--- src/rtl/muldiv_sequencer.sv ---
// Iterative MULT/MULTU/DIV/DIVU unit owning the architectural HI/LO registers.
// Radix-2 shift-add multiply and restoring divide over magnitudes, sign fix-up in a final cycle.
module muldiv_sequencer #(
    parameter int unsigned WIDTH = 32
) (
    input  logic             clk,
    input  logic             reset_n,
    input  logic             start,
    input  logic [1:0]       op,
    input  logic [WIDTH-1:0] in1,
    input  logic [WIDTH-1:0] in2,
    input  logic             flush,
    input  logic             hi_we,
    input  logic             lo_we,
    input  logic [WIDTH-1:0] wdata,
    input  logic             rd_hilo,
    output logic             busy,
    output logic             done,
    output logic [WIDTH-1:0] hi,
    output logic [WIDTH-1:0] lo,
    output logic             stall
);

    localparam int unsigned W     = WIDTH;
    localparam int unsigned AW    = 2 * WIDTH;
    localparam int unsigned CNT_W = $clog2(WIDTH);

    typedef enum logic [1:0] {
        S_IDLE = 2'd0,
        S_CALC = 2'd1,
        S_FIX  = 2'd2
    } state_t;

    state_t           r_state, w_state_nxt;
    logic [CNT_W-1:0] r_cnt, w_cnt_nxt;
    logic [AW-1:0]    r_acc, w_acc_nxt;
    logic [W-1:0]     r_opnd, w_opnd_nxt;
    logic             r_neg1, w_neg1_nxt;
    logic             r_neg2, w_neg2_nxt;
    logic             r_is_div, w_is_div_nxt;
    logic             r_div0, w_div0_nxt;
    logic             r_busy, w_busy_nxt;
    logic             r_done, w_done_nxt;
    logic [W-1:0]     r_hi, w_hi_nxt;
    logic [W-1:0]     r_lo, w_lo_nxt;

    // Operand magnitudes: only signed ops (op[0]==0) take the two's-complement absolute value
    logic         w_neg1, w_neg2;
    logic [W-1:0] w_mag1, w_mag2;
    assign w_neg1 = ~op[0] & in1[W-1];
    assign w_neg2 = ~op[0] & in2[W-1];
    assign w_mag1 = w_neg1 ? -in1 : in1;
    assign w_mag2 = w_neg2 ? -in2 : in2;

    // Multiply step: add multiplicand into upper half when the multiplier LSB is set, shift right
    logic [W:0]    w_sum;
    logic [AW-1:0] w_mul_acc;
    assign w_sum     = {1'b0, r_acc[AW-1:W]} + (r_acc[0] ? {1'b0, r_opnd} : '0);
    assign w_mul_acc = {w_sum, r_acc[W-1:1]};

    // Divide step: shift {rem, quotient} left, trial-subtract divisor from the (W+1)-bit remainder
    logic [W:0]    w_part;
    logic          w_ge;
    logic [W-1:0]  w_diff;
    logic [AW-1:0] w_div_acc;
    assign w_part    = r_acc[AW-1:W-1];
    assign w_ge      = w_part >= {1'b0, r_opnd};
    assign w_diff    = w_part[W-1:0] - r_opnd;
    assign w_div_acc = {(w_ge ? w_diff : w_part[W-1:0]), r_acc[W-2:0], w_ge};

    // Sign correction applied in FIX
    logic [AW-1:0] w_prod;
    logic [W-1:0]  w_quo, w_rem;
    assign w_prod = (r_neg1 ^ r_neg2) ? -r_acc : r_acc;
    assign w_quo  = r_div0 ? '1 : ((r_neg1 ^ r_neg2) ? -r_acc[W-1:0] : r_acc[W-1:0]);
    assign w_rem  = r_neg1 ? -r_acc[AW-1:W] : r_acc[AW-1:W];

    always_comb begin
        w_state_nxt  = r_state;
        w_cnt_nxt    = r_cnt;
        w_acc_nxt    = r_acc;
        w_opnd_nxt   = r_opnd;
        w_neg1_nxt   = r_neg1;
        w_neg2_nxt   = r_neg2;
        w_is_div_nxt = r_is_div;
        w_div0_nxt   = r_div0;
        w_hi_nxt     = r_hi;
        w_lo_nxt     = r_lo;
        w_done_nxt   = 1'b0;

        case (r_state)
            S_IDLE: begin
                if (hi_we) w_hi_nxt = wdata;
                if (lo_we) w_lo_nxt = wdata;
                if (start && !flush) begin
                    w_state_nxt  = S_CALC;
                    w_cnt_nxt    = '0;
                    w_neg1_nxt   = w_neg1;
                    w_neg2_nxt   = w_neg2;
                    w_is_div_nxt = op[1];
                    w_div0_nxt   = op[1] && (in2 == '0);
                    w_acc_nxt    = {{W{1'b0}}, (op[1] ? w_mag1 : w_mag2)};
                    w_opnd_nxt   = op[1] ? w_mag2 : w_mag1;
                end
            end
            S_CALC: begin
                if (flush) begin
                    w_state_nxt = S_IDLE;
                    w_cnt_nxt   = '0;
                end else begin
                    w_acc_nxt = r_is_div ? w_div_acc : w_mul_acc;
                    w_cnt_nxt = r_cnt + CNT_W'(1);
                    if (r_cnt == CNT_W'(W - 1)) begin
                        w_state_nxt = S_FIX;
                        w_cnt_nxt   = '0;
                    end
                end
            end
            S_FIX: begin
                w_state_nxt = S_IDLE;
                if (!flush) begin
                    w_done_nxt = 1'b1;
                    if (r_is_div) begin
                        w_hi_nxt = w_rem;
                        w_lo_nxt = w_quo;
                    end else begin
                        w_hi_nxt = w_prod[AW-1:W];
                        w_lo_nxt = w_prod[W-1:0];
                    end
                end
            end
            default: w_state_nxt = S_IDLE;
        endcase

        w_busy_nxt = (w_state_nxt != S_IDLE);
    end

    always_ff @(posedge clk or negedge reset_n) begin
        if (!reset_n) begin
            r_state  <= S_IDLE;
            r_cnt    <= '0;
            r_acc    <= '0;
            r_opnd   <= '0;
            r_neg1   <= 1'b0;
            r_neg2   <= 1'b0;
            r_is_div <= 1'b0;
            r_div0   <= 1'b0;
            r_busy   <= 1'b0;
            r_done   <= 1'b0;
            r_hi     <= '0;
            r_lo     <= '0;
        end else begin
            r_state  <= w_state_nxt;
            r_cnt    <= w_cnt_nxt;
            r_acc    <= w_acc_nxt;
            r_opnd   <= w_opnd_nxt;
            r_neg1   <= w_neg1_nxt;
            r_neg2   <= w_neg2_nxt;
            r_is_div <= w_is_div_nxt;
            r_div0   <= w_div0_nxt;
            r_busy   <= w_busy_nxt;
            r_done   <= w_done_nxt;
            r_hi     <= w_hi_nxt;
            r_lo     <= w_lo_nxt;
        end
    end

    assign busy  = r_busy;
    assign done  = r_done;
    assign hi    = r_hi;
    assign lo    = r_lo;
    assign stall = r_busy & (rd_hilo | start | hi_we | lo_we);

endmodule

--- config.mk ---
export PLATFORM = ihp-sg13g2
export DESIGN_NAME = muldiv_sequencer
export DESIGN_NICKNAME = d
export VERILOG_FILES = /design/src/rtl/muldiv_sequencer.sv
export SDC_FILE = /design/constraint.sdc
export NUM_CORES = 1
export LEC_CHECK = 0
export ABC_AREA = 1
export BUFFER_PORTS_ARGS = -buffer_cell sg13g2_buf_2
export CORE_UTILIZATION = 42
export DETAILED_ROUTE_END_ITERATION = 6
export GPL_ROUTABILITY_DRIVEN = 1
export HOLD_SLACK_MARGIN = 0.08
export PLACE_DENSITY_LB_ADDON = 0.15
export SYNTH_ARGS = -nofsm -noshare
export SYNTH_HDL_FRONTEND = slang
export SYNTH_SLANG_ARGS = --single-unit
--- constraint.sdc ---
create_clock -name clk -period 6.8 [get_ports clk]
set_input_delay 2.04 -clock clk [delete_from_list [all_inputs] [get_ports clk]]
set_output_delay 2.04 -clock clk [all_outputs]
set_load 0.005 [all_outputs]
== Yosys cells after proc, flatten, opt, wreduce, memory -nomap -nowiden ==
Cells that the tools add are included.

* Input bits: 105
* Register bits: 173
* Word-level logic and storage cells: 82
* Memories: 0
* ROM bits: 0
* Output and inout port bits: 67
* Bits in writable memories: 0
* Latch bits: 0

* Reductions and logical operators: 13
* Bitwise logic cells: 8
* $add $sub $neg: 8
* Shifts and indexed selects: 0
* Equality and inequality tests: 8
* Order comparisons: 1
* Multiply operators: 0
* Mux-type cells: 32
* Div/mod/pow operators: 0

{| class="wikitable"
|+ Operator list
! operator !! count
|-
| $mux W32 || 15
|-
| $mux W64 || 4
|-
| $neg A32 Y32 || 4
|-
| $pmux W32 S2 || 2
|-
| $pmux W64 S2 || 1
|-
| $neg A64 Y64 || 1
|-
| $add A32 B32 Y33 || 1
|-
| $ge A33 B32 Y1 || 1
|-
| $logic_not A32 Y1 || 1
|-
| $sub A32 B32 Y32 || 1
|-
| $mux W5 || 3
|-
| $ne A2 B2 Y1 const B || 5
|-
| $pmux W5 S2 || 1
|-
| $reduce_and A3 Y1 || 3
|-
| $mux W2 || 3
|-
| $reduce_bool A2 Y1 || 3
|-
| $add A5 B1 Y5 const B || 1
|-
| $eq A5 B5 Y1 const B || 1
|-
| $pmux W2 S2 || 1
|-
| $reduce_and A2 Y1 || 2
|-
| $and A1 B1 Y1 || 3
|-
| $or A1 B1 Y1 || 3
|-
| $eq A2 B1 Y1 const B || 1
|-
| $eq A2 B2 Y1 const B || 1
|-
| 6 further kinds || 8
|}

== Logic depth before layout (Yosys ltp) ==
Gate-level depths: netlist (run 1).

* Word-level depth: 6
* Mapped depth: 42
* Gate-level depth less buffers: 42

== Worst setup path after synthesis (run 1) ==
Ideal clock, no wire load.

* Kind: input to register
* Start point: input port in1[1]
* End point: register r_acc[31]
* Setup time: 0.127 ns
* Data required time: 6.673 ns
* Stages: 40
* Data arrival time: 4.825 ns
* Path buffers: 0
* Slack: 1.848 ns
* Path through: inv_1 > nand3b_1 > or2_1 > nor2_1 > inv_1 > nor2_1 > inv_1 > nor2_1 > nand3b_1 > nor2_1 > inv_1 > nor3_1 > nand2b_1 > nor2_1 > inv_1 > nor2_1 > inv_1 > nor2_1 > (+4 left out) > inv_1 > nor2_1 > inv_1 > nor3_1 > nand2b_1 > nor2_1 > inv_1 > nor3_1 > inv_1 > nor2_1 > nand2b_1 > nor2_1 > nand2b_1 > o21ai_1 > nand2_1 > a21oi_1 > o21ai_1 > a22oi_1

* Longest elaborated chain between the ends: 5

{| class="wikitable"
|+ Ends and longest elaborated chain
! element !! RTL line !! source
|-
| from (decl) || 10 || <nowiki>input logic [WIDTH-1:0] in1,</nowiki>
|-
| $neg A32 Y32 || 52 || <nowiki>assign w_mag1 = w_neg1 ? -in1 : in1;</nowiki>
|-
| $mux W32 || 52 ||
|-
| $mux W32 || 102 || <nowiki>w_acc_nxt = {{W{1'b0}}, (op[1] ? w_mag1 : w_mag2)};</nowiki>
|-
| $mux W64 || 95 || <nowiki>if (start && !flush) begin</nowiki>
|-
| $pmux W64 S2 || 91 || <nowiki>case (r_state)</nowiki>
|-
| to (signal assigned) || 155 || <nowiki>r_acc <= w_acc_nxt;</nowiki>
|-
| to (decl) || 36 || <nowiki>logic [AW-1:0] r_acc, w_acc_nxt;</nowiki>
|}

Every way passes these cells. The select of a mux whose other input is x is not followed.
A chain may end at the register's enable or synchronous reset.

== Worst setup path after layout (run 1) ==
* Start point: input port in2[1]
* End point: register r_acc[31]

* Longest elaborated chain between the ends: 5

{| class="wikitable"
|+ Ends and longest elaborated chain
! element !! RTL line !! source
|-
| from (decl) || 11 || <nowiki>input logic [WIDTH-1:0] in2,</nowiki>
|-
| $neg A32 Y32 || 53 || <nowiki>assign w_mag2 = w_neg2 ? -in2 : in2;</nowiki>
|-
| $mux W32 || 53 ||
|-
| $mux W32 || 102 ||
|-
| $mux W64 || 95 ||
|-
| $pmux W64 S2 || 91 ||
|}

Every way passes these cells. The select of a mux whose other input is x is not followed.

==> flow_metrics.tcl, run 1 <==
set metrics [dict create \
    status "finished with violations" \
    failed_checks "fanout limit" \
    synth_cell_type_count 33 \
    fmax_mhz 189.1 \
    cp_max_fo 3 \
    worstSkewPairLatency_ns 0.38 \
    rsz0062_at_grt "false" \
    synth_area_um2 26010 \
    initial_core_util_pct 42.65 \
    die_area_um2 80560 \
    antenna_found_initial 0 \
    max-vdd-ir-drop_v 0.003810 \
    grt_pass1_vias 15454 \
    tns_ns 0 \
    first_iter_violations 924 \
    ios 172 \
    clkSlewWorstSetupHoldPaths_ns 0.03 \
    clock_sinks 173 \
    final_layout_size_suffix_gt1_share_pct 10.67 \
    fill_cells 3907 \
    cts_tree "done" \
    p_per_area_nw_per_um2 168.0 \
    grt_overflow_total 0 \
    grt_max_degree 17 \
    crit_slowest_cell "nand2b_1" \
    synth_top_area_share_pct 32.60 \
    cts_root_buf "buf_8" \
    worstPathArrival_ns 5.54 \
    finalSetupViolCount 0 \
    ant_nets 0 \
    relSlewSlack_pct 81.87 \
    tap_cells 0 \
    ys_ff_latch 173 \
    fin_crit_ns 5.289 \
    drc 0 \
    avgSynthCellArea_um2 11.76 \
    end_kind "register" \
    drv_slew 0 \
    fp.dieW_um 283.8 \
    wl_per_cell_um 30.04 \
    clockBufferDepth 3 \
    row_count 65 \
    num_antenna_cells 0 \
    fanout_violations 1 \
    synth_commonest_cells "nand2_1 (306), a21oi_1 (274), inv_1 (269)" \
    die_y_um 283.8 \
    htreeDepth 5 \
    hold_path.class "reg -> reg" \
    cts_setup_buffers 0 \
    syn_to_final_growth_pct 11.50 \
    synthFlopType "dfrbpq_1" \
    io_buffers 171 \
    tightest_slew_ns 0.4547 \
    synthCells 2212 \
    detailed_place_hpwl_mm 61.28 \
    grt_pass1_wl_mm 108.9 \
    core_um2 60970 \
    critPathKind "in -> reg" \
    finalNetCount 2550 \
    cts_buffers 49 \
    ys_warn_count 1 \
    grt.total_usage_pct 11.74 \
    routed_wirelength_mm 73.77 \
    hold_viol_final 0 \
    synth_area_leaders "dfrbpq_1 (33%), a21oi_1 (9.6%), o21ai_1 (8.9%)" \
    yosysSeqAreaShare_pct 32.60 \
    slowest_delay_ns 0.14 \
    via_count 15805 \
    avgViaCountPerCell 6.435 \
    min_period_over_period_pct 77.79 \
    yosys.area.top_type "dfrbpq_1" \
    p_leak_nw 2108 \
    required_ns 7.05 \
    gp_congestion 0.5203 \
    skew_ns 0.008822 \
    synth_most_common_cell "nand2_1" \
    cts.hold.buffers_added 0 \
    cts_resized 0 \
    hold_ws_ns 0.2963 \
    drt-pass1-iter-count 4 \
    syn_nets 2317 \
    crit_path_start_kind "primary input" \
    maxCapViolations 0 \
]
-- path summary, 6_finish.rpt --
path	slack, ns	cells after the start	to	start
min	0.30	2	hi[29]	hi[29]
max	1.51	43	r_acc[31]	in2[1]
max in group asynchronous	3.67	6	lo[19]	reset_n
max reg2reg	2.80	35	hi[16]	r_acc[1]
min reg2reg	0.30	2	hi[29]	hi[29]
min in group asynchronous	1.92	1	r_opnd[25]	reset_n
-- kinds of logic (layout without fill, tap and decap cells) --
family	count (synthesis)	after routing	synth area share, %
xor gates and xnor gates	99	99	5.527
and+or+nand+nor	819	819	25.71
DFF	173	173	32.60
buffers and inverters	448	692	11.59
AOI/OAI and AO/OA	673	673	24.57
-- worst max-delay path, delay by kind of cell --
family | cells | cell delay (ns)
compound gates | 3 | 0.24
buf+inv | 15 | 0.76
simple gates | 25 | 2.48
-- per-layer routing --
| metal | wire (um) | track usage [%] | vias up | part of all wire (%) |
|---|---|---|---|---|
| Metal1 | - | - | 7937 | - |
| Metal2 | 33860 | 26.25 | 7413 | 46 |
| Metal3 | 36610 | 20.89 | 449 | 50 |
| Metal4 | 3273 | 0.2612 | 6 | 4.4 |
| Metal5 | 22 | 0 | - | 0.030 |
-- final cells by class --
cell class / instances / area, um2 / area share [%]
Clock buffer: 49 / 1504 / 5.187
Inverter: 282 / 1595 / 5.500
Multi-Input combinational cell: 1591 / 14520 / 50.06
Sequential cell: 173 / 8475 / 29.23
Clock inverter: 13 / 70.76 / 0.2440
Timing Repair Buffer: 348 / 2836 / 9.780
-- power breakdown --
part	switching [W]	internal [W]
clock network	0.000355	0.000704
logic	0.00126	0.000678
registers	0.000206	0.00167
-- through the flow --
step	instances	total power, W	setup slack (ns)	util (%)	instance area (um2)
after floorplan	2212	0.003227	1.848	-	26010
after global placement	2394	0.003757	1.301	44.98	27420
after detailed placement	2394	0.003781	1.268	44.98	27420
after CTS	2456	0.004842	1.630	47.56	29000
after global routing	2456	0.005173	1.052	47.56	29000
final	2456	0.004872	1.511	47.56	29000
-- cells in the final DEF (no fill, tap or decap), drive strengths merged, types with 4 or more instances in the layout --
cell	n
a21oi	280
nand3	126
nor2b	44
inv	295
nor3	51
buf	397
o21ai	256
xnor2	57
dfrbpq	173
xor2	42
nor2	194
a22oi	133
nand2b	52
nand4	10
and2	5
nand3b	17
a21o	4
nand2	314
-- sequential cells by signal, indices dropped and copies added (netlist names) --
name and count:
r_cnt 5, r_neg2 1, busy 1, lo 32
r_state 2, r_is_div 1, r_div0 1, r_neg1 1
hi 32, done 1, r_acc 64, r_opnd 32
(Power assumes the default switching activity.)
==> run 2, diff against run 1 <==
==> constraint.sdc (replaced) <==
create_clock -name clk -period 5.38 [get_ports clk]
set_input_delay 1.614 -clock clk [delete_from_list [all_inputs] [get_ports clk]]
set_output_delay 1.614 -clock clk [all_outputs]
set_load 0.005 [all_outputs]
==> flow_metrics.tcl, run 2 (same netlist as run 1, synthesis figures left out) <==
set metrics [dict create \
    status "finished with violations" \
    failed_checks "fanout limit" \
    grt_pass1_wl_mm 109.3 \
    htreeDepth 5 \
    min_period_over_period_pct 90.14 \
    utilization_pct 47.53 \
    relSlewSlack_pct 75.41 \
    first_iter_violations 960 \
    ant_nets 0 \
    clock_sinks 173 \
    clkSlewWorstSetupHoldPaths_ns 0.03 \
    slowest_delay_ns 0.15 \
    critPathKind "in -> reg" \
    cts_resized 0 \
    end_kind "register" \
    grt.total_usage_pct 11.71 \
    tns_ns 0 \
    detailed_place_hpwl_mm 60.71 \
    required_ns 5.62 \
    cts_tree "done" \
    syn_to_final_growth_pct 11.43 \
    initial_core_util_pct 42.65 \
    die_area_um2 80560 \
    grt_overflow_total 0 \
    skew_ns 0.006367 \
    worstSkewPairLatency_ns 0.38 \
    core_um2 60970 \
    cp_max_fo 3 \
    p_per_area_nw_per_um2 212.6 \
    fanout_violations 1 \
    finalNetCount 2547 \
    grt_pass1_vias 15710 \
    fmax_mhz 206.2 \
    ios 172 \
    p_leak_nw 2108 \
    crit_slowest_cell "nand3b_1" \
    via_count 15726 \
    final_layout_size_suffix_gt1_share_pct 10.72 \
    regToRegSetupSlack_ns 1.33 \
    routed_wirelength_mm 73.11 \
    die_y_um 283.8 \
    largest_reg_flops 64 \
    cts.hold.buffers_added 0 \
    fin_crit_ns 4.850 \
    gp_congestion 0.5127 \
    cpMostUsedCell "nor2_1" \
    cts_root_buf "buf_8" \
    num_antenna_cells 0 \
    io_buffers 171 \
    final_cells 2453 \
    crit_path_start_kind "primary input" \
    worstPathArrival_ns 5.09 \
    clockBufferDepth 3 \
    antenna_found_initial 0 \
    cts_buffers 49 \
    finalSetupViolCount 0 \
    fp.dieW_um 283.8 \
    final_common_cell "nand2_1" \
    drc 0 \
    tap_cells 0 \
    wl_per_cell_um 29.81 \
    cts_setup_buffers 0 \
    fin_ws_ns 0.5304 \
    preCtsSetupSlack_ns 0.2510 \
    hold_ws_ns 0.2970 \
    regMostFlops "r_acc" \
    rsz0062_at_grt "false" \
    tightest_slew_ns 0.6166 \
    avgViaCountPerCell 6.411 \
    hold_path.class "reg -> reg" \
    row_count 65 \
    layout_common_cells "nand2_1 (306), inv_1 (282), a21oi_1 (274)" \
    grt_max_degree 17 \
    maxCapViolations 0 \
    hold_viol_final 0 \
    drv_slew 0 \
    drt-pass1-iter-count 5 \
    max-vdd-ir-drop_v 0.003516 \
    place_inst 2391 \
]
==> run 2: cell count changes in the layout (fill, tap and decap cells not counted), sizes merged <==
cell and delta:
buf -3
==> run 2: through the flow <==
| step | total power (W) | cell area [um2] |
|---|---|---|
| finish | 0.006160 | 28980 |
| global route | 0.006540 | 28980 |
| CTS | 0.006122 | 28980 |
| floorplan | 0.004078 | 26010 |
| global placement | 0.004742 | 27400 |
| detailed placement | 0.004773 | 27400 |
==> run 2: area by class of cell <==
cell class / count / area, um2
flip-flops and latches: 173 / 8475
clock inverters: 13 / 70.76
repair buffers: 345 / 2816
fillers: 3909 / 32000
multi-input cells: 1591 / 14520
clock buffers: 49 / 1504
inverters: 282 / 1595
==> run 2: final timing paths <==
path,from,endpoint,depth (start not counted)
max,in1[1],r_acc[31],41
min,hi[29],hi[29],2
max reg2reg,r_opnd[0],r_acc[50],40
min reg2reg,hi[29],hi[29],2
max in group asynchronous,reset_n,r_acc[11],6
min in group asynchronous,reset_n,r_acc[53],1
==> run 2: critical path: cells and delay by family <==
kind | cells | cell delay [ns]
and+or+nand+nor | 25 | 2.52
buffers and inverters | 12 | 0.63
AOI/OAI and AO/OA | 4 | 0.33
==> run 2: report_power, final <==
group / internal [W] / switching, W / total (W)
sequential: 0.00211 / 0.000260 / 0.00237
clock: 0.000890 / 0.000456 / 0.00135
combinational: 0.000855 / 0.00159 / 0.00244
==> run 2: per-layer routing <==
layer | track usage (%) | up-vias | wire, um
Metal1 | - | 7921 | -
Metal5 | 0 | - | 72
Metal3 | 20.94 | 422 | 36390
Metal2 | 25.96 | 7375 | 33640
Metal4 | 0.3784 | 8 | 3011
==> run 3, diff against run 2 <==
--- a/config.mk
+++ b/config.mk
@@ -11,6 +11,7 @@
 export DETAILED_ROUTE_END_ITERATION = 6
 export GPL_ROUTABILITY_DRIVEN = 1
 export HOLD_SLACK_MARGIN = 0.08
+export MAX_ROUTING_LAYER = Metal4
 export PLACE_DENSITY_LB_ADDON = 0.15
 export SYNTH_ARGS = -nofsm -noshare
 export SYNTH_HDL_FRONTEND = slang
==> flow_metrics.tcl, run 3 (same netlist as run 1, synthesis figures left out) <==
set metrics [dict create \
    status "finished with violations" \
    failed_checks "fanout limit" \
    rsz0062_at_grt "false" \
    htreeDepth 5 \
    detailed_place_hpwl_mm 60.71 \
    end_kind "register" \
    cts.hold.buffers_added 0 \
    startpoint "in1[1]" \
    routed_wirelength_mm 73.12 \
    hold_path.class "reg -> reg" \
    fill_cells 3909 \
    drv_slew 0 \
    tap_cells 0 \
    tns_ns 0 \
    fin_ws_ns 0.5445 \
    r2r_start "r_acc[31]" \
    hold_viol_final 0 \
    hold_ws_ns 0.2960 \
    fin_crit_ns 4.835 \
    ant_nets 0 \
    crit_path_start_kind "primary input" \
    cts_resized 0 \
    grt_pass1_vias 15807 \
    cts_tree "done" \
    whs_path_depth 2 \
    required_ns 5.63 \
    skew_ns 0.008175 \
    utilization_pct 47.53 \
    r2r_cells 39 \
    io_buffers 171 \
    postLayoutCellArea_um2 28980 \
    cts_root_buf "buf_8" \
    gp_congestion 0.6364 \
    finalNetCount 2547 \
    min_from "hi[29]" \
    postPlaceCellArea_um2 27400 \
    via_count 15733 \
    seq_area_um2 8475 \
    cp_top_family "simple AND/OR/NAND/NOR gates" \
    min_period_over_period_pct 89.88 \
    finalSetupViolCount 0 \
    num_antenna_cells 0 \
    avgViaCountPerCell 6.414 \
    relSlewSlack_pct 74.46 \
    fanout_violations 1 \
    grt_max_degree 17 \
    preCtsSetupSlack_ns 0.2510 \
    wl_per_cell_um 29.81 \
    cpMostUsedCell "nor2_1" \
    clock_sinks 173 \
    drt-pass1-iter-count 4 \
    ios 172 \
    grt.total_usage_pct 16.18 \
    die_area_um2 80560 \
    layout_common_cells "nand2_1 (306), inv_1 (282), a21oi_1 (274)" \
    first_iter_violations 991 \
    row_count 65 \
    tightest_slew_ns 0.6405 \
    cts_buffers 49 \
    syn_to_final_growth_pct 11.43 \
    fp.dieW_um 283.8 \
    final_layout_size_suffix_gt1_share_pct 10.72 \
    clkSlewWorstSetupHoldPaths_ns 0.03 \
    clockBufferDepth 3 \
    p_leak_nw 2108 \
    multi_input_area_um2 14520 \
    largest_reg_flops 64 \
    regMostFlops "r_acc" \
    grt_overflow_total 0 \
    crit_slowest_cell "nand3b_1" \
    initial_core_util_pct 42.65 \
    core_um2 60970 \
    worstPathArrival_ns 5.08 \
    final_common_cell "nand2_1" \
    antenna_found_initial 0 \
    fmax_mhz 206.8 \
    regToRegSetupSlack_ns 1.34 \
    slowest_delay_ns 0.15 \
    grt_pass1_wl_mm 109.3 \
    max-vdd-ir-drop_v 0.003527 \
    p_per_area_nw_per_um2 212.5 \
    critical_path_cell_count 41 \
    critPathKind "in -> reg" \
    maxCapViolations 0 \
    drc 0 \
    worstPathBufferInverterCount 12 \
    cp_max_fo 3 \
    die_y_um 283.8 \
    worstSkewPairLatency_ns 0.38 \
    cts_setup_buffers 0 \
]
==> run 3: cell counts in the layout (fill, tap and decap cells not counted) <==
Identical to the previous run, type by type.
==> run 3: path summary, 6_finish.rpt <==
path	endpoint
hold reg to reg	hi[29]
min in group asynchronous	r_acc[53]
hold / removal	hi[29]
max in group asynchronous	r_acc[11]
setup / recovery	r_acc[31]
setup reg to reg	r_acc[50]
==> run 3: metal layers <==
| metal | vias to the layer above | global-route usage, % | routed length (um) |
|---|---|---|---|
| Metal1 | 7924 | - | - |
| Metal2 | 7384 | 25.72 | 33280 |
| Metal3 | 425 | 20.95 | 36460 |
| Metal4 | 0 | 0.5756 | 3378 |
| Metal5 | - | - | 0 |
==> run 3: worst register-to-register path, delay by kind of cell (launching register included) <==
| family | cells | stage delay [ns] |
|---|---|---|
| flops | 1 | 0.26 |
| buf+inv | 3 | 0.63 |
| compound gates | 4 | 0.33 |
| simple gates | 32 | 2.69 |
==> run 3: final cells by class <==
cell class              count  share of cell area, %
clock buffers              49                  5.191
inverters                 282                  5.504
repair buffers            345                  9.718
flip-flops and latches    173                  29.25
clock inverters            13                 0.2442
multi-input cells        1591                  50.10
==> run 3: where the power goes <==
| group | switching, W | total, W | internal, W |
|---|---|---|---|
| sequential | 0.000259 | 0.00237 | 0.00211 |
| clock | 0.000455 | 0.00135 | 0.000890 |
| combinational | 0.00159 | 0.00244 | 0.000855 |
==> run 3: metrics by stage <==
step / cells / power [W]
3_5_place_dp: 2391 / 0.004773
6_report: 2453 / 0.006159
3_3_place_gp: 2391 / 0.004742
5_1_grt: 2453 / 0.006540
4_1_cts: 2453 / 0.006122
2_1_floorplan: 2212 / 0.004078
